File: src/rtl/ctrl_fsm.sv
// Fetch/decode/execute controller for the 8-bit CPU: one instruction per FETCH, DECODE, EXEC
// sequence, driving register-file selects, write-back data and next-PC.
module ctrl_fsm #(
    parameter bit HALT_ON_ILLEGAL = 1'b0
) (
    input  logic        clk,
    input  logic        rst,
    input  logic        run,
    input  logic [7:0]  pc_cur,
    input  logic [7:0]  rx_val,
    input  logic [7:0]  alu_y,
    input  logic [15:0] rom_data,
    output logic [7:0]  rom_addr,
    output logic [2:0]  d_op,
    output logic [2:0]  rx_op,
    output logic [2:0]  ry_op,
    output logic [7:0]  pc_in,
    output logic [7:0]  wb_data,
    output logic [2:0]  alu_op,
    output logic        instr_done,
    output logic        halted
);

    localparam logic [2:0] S_IDLE   = 3'd0;
    localparam logic [2:0] S_FETCH  = 3'd1;
    localparam logic [2:0] S_DECODE = 3'd2;
    localparam logic [2:0] S_EXEC   = 3'd3;
    localparam logic [2:0] S_HALT   = 3'd4;

    logic [2:0]  state_q, state_d;
    logic [15:0] ir_q, ir_d;

    logic [3:0] op_s;
    logic [2:0] d_s, x_s, y_s;
    logic [7:0] imm_s;
    logic       illegal_s;
    logic       stop_s;

    assign op_s      = ir_q[15:12];
    assign d_s       = ir_q[11:9];
    assign x_s       = ir_q[8:6];
    assign y_s       = ir_q[5:3];
    assign imm_s     = ir_q[7:0];
    assign illegal_s = (op_s >= 4'd10) && (op_s <= 4'd14);
    assign stop_s    = (op_s == 4'd15) || (illegal_s && HALT_ON_ILLEGAL);

    assign rom_addr   = pc_cur;
    assign instr_done = (state_q == S_EXEC);
    assign halted     = (state_q == S_HALT);

    // Next-state and instruction-register capture.
    always_comb begin
        state_d = state_q;
        ir_d    = ir_q;
        case (state_q)
            S_IDLE:   state_d = run ? S_FETCH : S_IDLE;
            S_FETCH:  state_d = S_DECODE;
            S_DECODE: begin
                state_d = S_EXEC;
                ir_d    = rom_data;
            end
            S_EXEC: begin
                if (stop_s) begin
                    state_d = S_HALT;
                end else begin
                    state_d = run ? S_FETCH : S_IDLE;
                end
            end
            S_HALT:   state_d = S_HALT;
            default:  state_d = S_IDLE;
        endcase
    end

    // State and IR registers.
    always_ff @(posedge clk or posedge rst) begin
        if (rst) begin
            state_q <= S_IDLE;
            ir_q    <= 16'h0000;
        end else begin
            state_q <= state_d;
            ir_q    <= ir_d;
        end
    end

    // Register-file controls; reset forces a PC load of zero on every edge.
    always_comb begin
        d_op    = 3'd6;
        rx_op   = 3'd0;
        ry_op   = 3'd0;
        alu_op  = 3'd0;
        pc_in   = pc_cur;
        wb_data = 8'h00;
        if (rst) begin
            d_op  = 3'd7;
            pc_in = 8'h00;
        end else if ((state_q == S_EXEC) && !stop_s) begin
            pc_in = pc_cur + 8'd1;
            case (op_s)
                4'd1, 4'd2, 4'd3, 4'd4, 4'd5: begin
                    rx_op   = x_s;
                    ry_op   = y_s;
                    alu_op  = op_s[2:0] - 3'd1;
                    d_op    = d_s;
                    wb_data = alu_y;
                end
                4'd6: begin
                    rx_op   = x_s;
                    ry_op   = y_s;
                    alu_op  = 3'd5;
                    d_op    = d_s;
                    wb_data = alu_y;
                end
                4'd7: begin
                    rx_op   = x_s;
                    ry_op   = y_s;
                    d_op    = d_s;
                    wb_data = imm_s;
                end
                4'd8: begin
                    rx_op   = x_s;
                    ry_op   = y_s;
                    d_op    = 3'd7;
                    wb_data = imm_s;
                end
                4'd9: begin
                    // Branch tests the register named in the d field.
                    rx_op = d_s;
                    ry_op = y_s;
                    if (rx_val == 8'h00) begin
                        d_op    = 3'd7;
                        wb_data = imm_s;
                    end else begin
                        d_op    = 3'd6;
                    end
                end
                default: begin
                    d_op = 3'd6;
                end
            endcase
        end else begin
            d_op = 3'd6;
        end
    end

endmodule

File: config.mk
export PLATFORM = ihp-sg13g2
export DESIGN_NAME = ctrl_fsm
export DESIGN_NICKNAME = d
export VERILOG_FILES = /design/src/rtl/ctrl_fsm.sv
export SDC_FILE = /design/constraint.sdc
export NUM_CORES = 1
export LEC_CHECK = 0
export BUFFER_PORTS_ARGS = -buffer_cell sg13g2_buf_2
export CORE_ASPECT_RATIO = 0.75
export CORE_MARGIN = 17
export CORE_UTILIZATION = 43
export DETAILED_ROUTE_END_ITERATION = 12
export GPL_ROUTABILITY_DRIVEN = 0
export PLACE_DENSITY = 0.78
export RECOVER_POWER = 50
export SLEW_MARGIN = 20
export SYNTH_ARGS = -nofsm -noshare
export SYNTH_HDL_FRONTEND = slang
export SYNTH_SLANG_ARGS = --single-unit
export TNS_END_PERCENT = 50
File: constraint.sdc
create_clock -name clk -period 1.05 [get_ports clk]
set_clock_uncertainty 0.1 [all_clocks]
set_input_delay 0.105 -clock clk [delete_from_list [all_inputs] [get_ports clk]]
set_output_delay 0.105 -clock clk [all_outputs]
set_load 0.05 [all_outputs]
# Yosys cells after proc, flatten, opt, wreduce, memory -nomap -nowiden
# Index checks and enable logic that the tools add are counted.
# totals
reg_bits	19
input_bits	43
word_cells	50
# classes
n_addsub	2
eq_ne	14
mux	22
n_reduce_logical	10
# ops
op	n
$mux W8	5
$mux W3	10
$pmux W8 S3	1
$eq A4 B3 Y1 const B	4
$pmux W3 S5	1
$eq A4 B4 Y1 const B	3
$pmux W3 S2	2
$pmux W3 S3	1
$reduce_or A9 Y1	1
$add A8 B1 Y8 const B	1
$eq A4 B2 Y1 const B	2
$logic_not A8 Y1	1
$reduce_or A8 Y1	1
$reduce_or A7 Y1	1
$eq A3 B2 Y1 const B	2
$reduce_or A6 Y1	1
$reduce_or A5 Y1	1
$eq A4 B1 Y1 const B	1
$eq A3 B1 Y1 const B	1
$eq A3 B3 Y1 const B	1
$logic_not A3 Y1	1
$sub A3 B1 Y3 const B	1
$mux W1	2
$reduce_or A2 Y1	1
other kinds (2)	2

# Longest topological paths before layout
# Gate-level depths: netlist (run 1).
# depth
word_depth	5
ltp_mapped	7
mapped_depth_nobuf	4

# Worst setup path before layout (run 1)
# OpenSTA, ideal clock, no wires.
# synth_path
path_type	input port to output port
start	input port rst
end	output port alu_op[0]
t_arrival_ns	1.320
setup_slack_ns	-0.475
path_stages	4
path_buffers	1
path_cell_list	inv_1 > nand2b_1 > buf_2 > nor4_1
# synth_via
elab_chain_len	1
# synth_rtl
item	line	text
from (decl)	7	input logic rst,
$mux W3	93	if (rst) begin
to (decl)	19	output logic [2:0] alu_op,
# Every way passes these cells.

# Worst setup path after layout (run 1)
# layout_path
start	register state_q[2]
end	output port pc_in[3]
# layout_via
elab_chain_len	4
# layout_rtl
item	line	text
from (decl)	30	logic [2:0] state_q, state_d;
from (signal assigned)	80	state_q <= state_d;
$eq A3 B2 Y1	96	end else if ((state_q == S_EXEC) && !stop_s) begin
$logic_and A1 B1 Y1	96	
$mux W8	96	
$mux W8	93	
to (decl)	17	output logic [7:0] pc_in,
# Every way passes these cells.

==> metrics.md, run 1 <==
| Metric | Value |
|---|---|
| Hold EP | state_q[0] |
| DR vias/cell | 6.36 |
| Largest net degree at the start of global routing | 9 |
| Crit. End Element | output port |
| Placed cells | 288 |
| CTS sink cnt | 19 |
| First-pass GRT wire length | 13.5 mm |
| Clock Latency Late Sink | 0.19 ns |
| Post-DRT Antenna Nets | 0 |
| Net Sw Frac | 38.0% |
| Int Pwr | 3.22 mW |
| Crit path arrival time | 1.34 ns |
| Vias in the first global route | 1916 |
| Buf/Inv on CP | 6 |
| Longest Clk Path Bufs | 2 |
| FP Rows | 17 |
| Max Clock Freq | 648 MHz |
| Worst path max stage delay | 0.20 ns |
| Flop pwr share | 31.9% |
| Hold wc startpoint | run |
| Num ports | 81 |
| CP Class | reg2out |
| CTS Buf Count | 5 |
| Antenna cells | 0 |
| Max_slew headroom | 89.6% |
| Initial antenna violation count | 0 |
| Wire per inst | 29.9 um |
| Family with the most delay on the worst path | buffers and inverters |
| HP Class | in2reg |
| Slowest cell on crit path | dfrbpq_2 |
| Tapcells | 0 |
| Post-Synthesis Cell Area | 2530 sq um |
| Hold slack | 0.00660 ns |
| Mapped Avg Cell Area | 13.6 sq um |
| Max Cap Viol | 0 |
| Synth Register Bits | 19 |
| Fin. max-slew vios | 0 |
| FF-to-FF setup slack | -0.03 ns |
| Logic pwr share | 60.4% |
| Via count | 2061 |
| Worst path required time | 0.84 ns |
| Synthesis-to-layout area growth | 86.1% |
| CTS tree | done |
| Crit path launch type | register |
| Gr usage total | 9.79% |
| Worst ir drop on vdd | 12.9 mV |
| I/O Buffers | 80 |
| PD cells | 1110 nW/um^2 |
| Final WL | 9.70 mm |
| Synth unique cells | 28 |
| Max-fanout violation count | 0 |
| 1st-pass router iterations | 4 |
| Reg-to-Reg Start | state_q[2] |
| Failing checks | setup timing |
| Die height | 100 um |
| WHS Path Cells | 3 |
| Final min period | 1.54 ns |
| Share of layout cells above drive strength 1 | 47.2% |
| DPL Wire Length | 5.69 mm |
| Net Sw Power | 1.97 mW |
| Residual DRC | 0 |
| Tot Pwr | 5.20 mW |
| Critical path, cell by cell | nand3b_1 > buf_4 > buf_4 > buf_8 > buf_16 > buf_8 > nor3_2 > xnor2_1 > nor2_2 > buf_8 |
| Status | complete, but fails checks |
| Syn Inst Count | 186 |
| R2R Path End | state_q[2] |
| CTS H-tree lvls | 2 |
| Syn nets | 229 |
| Initial Utilization | 44.7% |
| Core area | 5640 sq um |
| Synth warnings | 1 |
| Non-filler cells in the finished layout | 324 |
| Die area | 12300 sq um |
| Root buffer cell | buf_4 |
| Setup Viol. Count Final | 33 |
| Final Hold Fails | 0 |
| Fin crit share | 147% |
| Worst Max-Slew Pin Slew | 0.260 ns |
| Clock share of power | 7.7% |
| Unrepaired setup endpoints after global routing | true |
| DRT iter0 DRCs | 289 |
| Nets | 366 |
| Die width | 122 um |
| Worst setup margin | -0.493 ns |
| Grt total ovfl | 0 |
| Lkg Pwr | 120 nW |
| Worst Path Max Fanout | 6 |
| Sequential element share of the synthesized area | 36.9% |
| Reg2reg path depth | 8 |
| CTS clk-pin slew, worst paths | 0.05 ns |
| Most frequent CP cell | buf_8 |
[routing by layer]
layer | global-route usage, % | wire [um]
Metal2 | 28.7 | 4940
Metal5 | 0 | 45
Metal3 | 13.2 | 3620
Metal4 | 0 | 1090
[synthesized netlist by cell type]
| master | number | area, sq um |
|---|---|---|
| or3_1 | 1 | 12.7 |
| nand2b_1 | 6 | 54.4 |
| dfrbpq_1 | 19 | 931 |
| and2_1 | 1 | 9.07 |
| nor2_1 | 13 | 94.3 |
| xnor2_1 | 9 | 131 |
| a22oi_1 | 4 | 43.4 |
| nor3_1 | 13 | 118 |
| o21ai_1 | 22 | 200 |
| nand2_1 | 17 | 123 |
| inv_1 | 16 | 87.1 |
| nand4_1 | 1 | 10.9 |
| nand3_1 | 11 | 99.8 |
| nand3b_1 | 2 | 25.4 |
| buf_4 | 3 | 43.5 |
| and4_1 | 1 | 14.5 |
| xor2_1 | 1 | 14.5 |
| a21oi_1 | 2 | 18.1 |
| buf_2 | 5 | 45.4 |
| nor2b_1 | 2 | 18.1 |
| nor4_1 | 8 | 87.1 |
| nor4_2 | 1 | 21.8 |
| mux2_1 | 9 | 163 |
| or2_1 | 2 | 18.1 |
| buf_1 | 14 | 102 |
| a21o_1 | 1 | 12.7 |
| a221oi_1 | 1 | 14.5 |
| and3_1 | 1 | 12.7 |
[power by group through the flow]
stage	Combinational (mW)	Sequential [mW]	Clock (mW)
final	3.14	1.66	0.402
after detailed placement	2.09	1.64	0
after floorplan	1.55	1.57	0
after CTS	2.62	1.63	0.378
after global routing	3.31	1.68	0.427
after global placement	2.03	1.62	0
[cell usage in the layout, fill, tap and decap left out, types with 6 or more instances in the layout]
| cell | count |
|---|---|
| buf_1 | 30 |
| buf_2 | 59 |
| buf_4 | 20 |
| buf_8 | 32 |
| dfrbpq_1 | 13 |
| dfrbpq_2 | 6 |
| dlygate4sd3_1 | 16 |
| inv_1 | 14 |
| mux2_1 | 9 |
| nand2_1 | 17 |
| nand2b_1 | 6 |
| nand3_1 | 11 |
| nor2_2 | 9 |
| nor3_2 | 13 |
| nor4_2 | 6 |
| o21ai_1 | 22 |
| xnor2_1 | 9 |
[state kept, by name (all words and copies together), names as in the netlist]
name,count
ir_q,16
state_q,3
[layout make-up]
| class | count | area, sq um |
|---|---|---|
| inverter | 16 | 96.2 |
| multi-input combinational | 129 | 1510 |
| clock inverter | 1 | 5.44 |
| sequential | 19 | 942 |
| timing repair buffer | 152 | 2060 |
| fill | 184 | 945 |
| clock buffer | 7 | 87.1 |
[worst max-delay path by stage]
stage	slack [ns]	cells after the start	endpoint	startpoint
floorplan	-0.36	7	wb_data[0]	ir_q[13]
global placement	-0.22	6	wb_data[7]	rx_val[2]
detailed placement	-0.27	6	wb_data[2]	rx_val[6]
CTS	-0.38	5	wb_data[2]	ir_q[14]
global route	-0.60	7	wb_data[1]	state_q[2]
finish	-0.49	10	pc_in[3]	state_q[2]
[logic make-up after synthesis]
family	share of synthesized area (%)
xor+xnor	5.75
buf+inv	11.0
simple gates	28.5
compound gates	11.4
mux	6.47
flops	36.9
[what timing repair did]
item,CTS,global route
setup endpoints to repair,44,47
endpoints found under the hold margin,15,1
hold buffers,15,1
setup buffers,10,4
pin swaps,16,19
gates resized for setup,86,24
[stage by stage]
step	util, %	worst slack (ns)	setup TNS, ns	cell area (sq um)
after floorplan	-	-0.357	-5.87	2650
after global placement	62.1	-0.219	-4.39	3500
after detailed placement	62.1	-0.267	-5.71	3500
after CTS	79.4	-0.380	-9.19	4480
after global routing	83.3	-0.597	-14.27	4700
final	83.3	-0.493	-11.46	4700
[worst reg2reg max path, stage by stage (launching register included)]
cell and delay, ns:
dfrbpq_2 0.20, nand3b_1 0.12, buf_4 0.10, buf_4 0.08
buf_8 0.07, buf_16 0.08, buf_8 0.08, inv_4 0.03
a21o_1 0.11
Power figures use the tool's default switching activity.
==> inputs of run 2 (changes only) <==
--- a/config.mk
+++ b/config.mk
@@ -6,12 +6,11 @@
 export NUM_CORES = 1
 export LEC_CHECK = 0
 export BUFFER_PORTS_ARGS = -buffer_cell sg13g2_buf_2
-export CORE_ASPECT_RATIO = 0.75
 export CORE_MARGIN = 17
-export CORE_UTILIZATION = 43
+export CORE_UTILIZATION = 51
 export DETAILED_ROUTE_END_ITERATION = 12
 export GPL_ROUTABILITY_DRIVEN = 0
-export PLACE_DENSITY = 0.78
+export PLACE_DENSITY = 0.87
 export RECOVER_POWER = 50
 export SLEW_MARGIN = 20
 export SYNTH_ARGS = -nofsm -noshare
==> constraint.sdc (replaced) <==
create_clock -name clk -period 1.8 [get_ports clk]
set_clock_uncertainty 0.1 [all_clocks]
set_input_delay 0.18 -clock clk [delete_from_list [all_inputs] [get_ports clk]]
set_output_delay 0.18 -clock clk [all_outputs]
set_load 0.05 [all_outputs]
==> run 2 against run 1 <==
  * The run now ends clean
  * Flip-flop and latch count did not move
  * Clock-buffer cell count fell by 2
  * Clock power fell by 50%
  * First-iteration DRC count fell by 66%
  * Non-clock buffer count fell by 53
  * Sequential share of layout area rose by 8.5 points
  * Total power fell by 58%
  * Combinational power fell by 67%
  * Largest cell class is now multi-input gates
  * Highest routed layer is now Metal4
==> metrics.md, run 2 (synthesis results as in run 1) <==
| Metric | Value |
|---|---|
| Status | completed |
| Worst setup margin | 0.129 ns |
| Int Pwr | 1.36 mW |
| Die height | 104 um |
| Worst Path Max Fanout | 8 |
| HP Class | in2reg |
| Unrepaired setup endpoints after global routing | false |
| Crit path arrival time | 1.39 ns |
| Max reg flops | 16 |
| Place WS | 0.309 ns |
| Final Hold Fails | 0 |
| Largest net degree at the start of global routing | 9 |
| Fin. max-slew vios | 0 |
| Worst path required time | 1.52 ns |
| Max Cap Viol | 0 |
| First-pass GRT wire length | 9.37 mm |
| Largest register by flop count | ir_q |
| Initial Utilization | 53.0% |
| Gr usage total | 7.77% |
| Buf/Inv on CP | 1 |
| Core area | 4770 sq um |
| Lkg Pwr | 109 nW |
| Longest Clk Path Bufs | 2 |
| Logic pwr share | 47.2% |
| 1st-pass router iterations | 4 |
| Crit path launch type | register |
| Root buffer cell | buf_4 |
| Most frequent cells in the layout | buf_2, buf_1, o21ai_1 |
| Fin crit share | 92.8% |
| Nets | 313 |
| PD cells | 666 nW/um^2 |
| Family with the most delay on the worst path | simple AND/OR/NAND/NOR gates |
| Max_slew headroom | 90.8% |
| DRT iter0 DRCs | 97 |
| Synthesis-to-layout area growth | 29.2% |
| CP Class | reg2out |
| Final WL | 5.95 mm |
| Initial antenna violation count | 0 |
| Clock Latency Late Sink | 0.19 ns |
| Worst ir drop on vdd | 6.06 mV |
| DR vias/cell | 5.42 |
| Antenna cells | 0 |
| CTS sink cnt | 19 |
| Post-CTS setup buffer count | 0 |
| Critical path, cell by cell | nand3b_1 > nand2b_1 > or3_2 > o21ai_1 > buf_2 |
| Final Core Density | 68.4% |
| Crit. End Element | output port |
| Post-DRT Antenna Nets | 0 |
| Biggest regs | ir_q (16), state_q (3) |
| Slowest cell on crit path | or3_2 |
| CTS Buf Count | 5 |
| I/O Buffers | 80 |
| Clock share of power | 9.2% |
| Setup Viol. Count Final | 0 |
| Max-fanout violation count | 0 |
| CP Launch Point | state_q[1] |
| Share of layout cells above drive strength 1 | 29.0% |
| Worst path max stage delay | 0.28 ns |
| DPL Wire Length | 5.02 mm |
| Die width | 104 um |
| CTS tree | done |
| CTS clk-pin slew, worst paths | 0.04 ns |
| Metal3 routed wirelength | 2.27 mm |
| Routed wl Metal4 | 152 um |
| FP Rows | 18 |
| Via count | 1458 |
| Setup TNS | 0 ns |
| Grt total ovfl | 0 |
| Num ports | 81 |
| Wire per inst | 22.1 um |
| CTS H-tree lvls | 2 |
| Hold wc startpoint | rom_data[5] |
| Die area | 10900 sq um |
| Max Clock Freq | 599 MHz |
| Vias in the first global route | 1427 |
| Worst Max-Slew Pin Slew | 0.232 ns |
| Metal2 wire length | 3.52 mm |
| Flop pwr share | 43.6% |
| Residual DRC | 0 |
| Net Sw Frac | 37.6% |
| Reg-to-Reg Start | state_q[1] |
| Commonest non-fill, non-tap cell in the layout | buf_2 |
| Tapcells | 0 |
| Final min period | 1.67 ns |
| Net Sw Power | 0.818 mW |
[run 2: cell count changes in the layout (fill, tap and decap cells not counted), sizes merged]
cell / previous run / this run
buf: 143 / 104
dlygate4sd3: 16 / 0
[run 2: area by class of cell]
| cell class | count | area (sq um) |
|---|---|---|
| multi-input cells | 129 | 1320 |
| clock buffers | 5 | 72.6 |
| flip-flops and latches | 19 | 931 |
| clock inverters | 1 | 5.44 |
| inverters | 16 | 87.1 |
| repair buffers | 99 | 847 |
| fillers | 261 | 1510 |
[run 2: path summary, 6_finish.rpt]
path                              end  slack (ns)  cells past startpoint
max                        wb_data[6]        0.13                      5
min                           ir_q[5]        0.05                      3
max reg2reg                   ir_q[4]        0.64                      6
min reg2reg                state_q[1]        0.20                      1
max in group asynchronous     ir_q[4]        1.03                      3
min in group asynchronous     ir_q[9]        0.32                      2
[run 2: per-stage QoR]
step / cell area [sq um] / hold WS [ns] / std cells / power (mW)
floorplan: 2530 / 0.160 / 186 / 1.73
global placement: 3200 / 0.187 / 263 / 1.95
detailed placement: 3200 / 0.189 / 263 / 1.97
CTS: 3280 / 0.0450 / 269 / 2.18
global route: 3260 / 0.0408 / 269 / 2.30
finish: 3260 / 0.0494 / 269 / 2.17
[run 2: worst register-to-register path: stages, from the launching register on]
cell	delay, ns
dfrbpq_1	0.23
inv_1	0.06
nor3_1	0.17
buf_1	0.19
buf_1	0.16
nand2_1	0.08
o21ai_1	0.04
[run 2: timing repair]
action,4_1_cts,5_1_grt
hold buffers,0,0
resized for setup,0,2
endpoints found under the hold margin,0,0
setup endpoints to repair,0,8
[run 2: metal layers]
| metal | vias to the layer above | GRT usage (%) | share of wire (%) |
|---|---|---|---|
| Metal5 | - | 0 | 0 |
| Metal1 | 803 | - | - |
| Metal3 | 31 | 10.5 | 38 |
| Metal4 | 0 | 0 | 2.6 |
| Metal2 | 624 | 22.2 | 59 |
[run 2: power by group through the flow]
stage,sequential (mW),combinational (mW),clock (mW)
floorplan,0.909,0.820,0
global placement,0.946,1.00,0
detailed placement,0.954,1.02,0
CTS,0.946,1.03,0.204
global route,0.964,1.12,0.220
finish,0.948,1.03,0.200
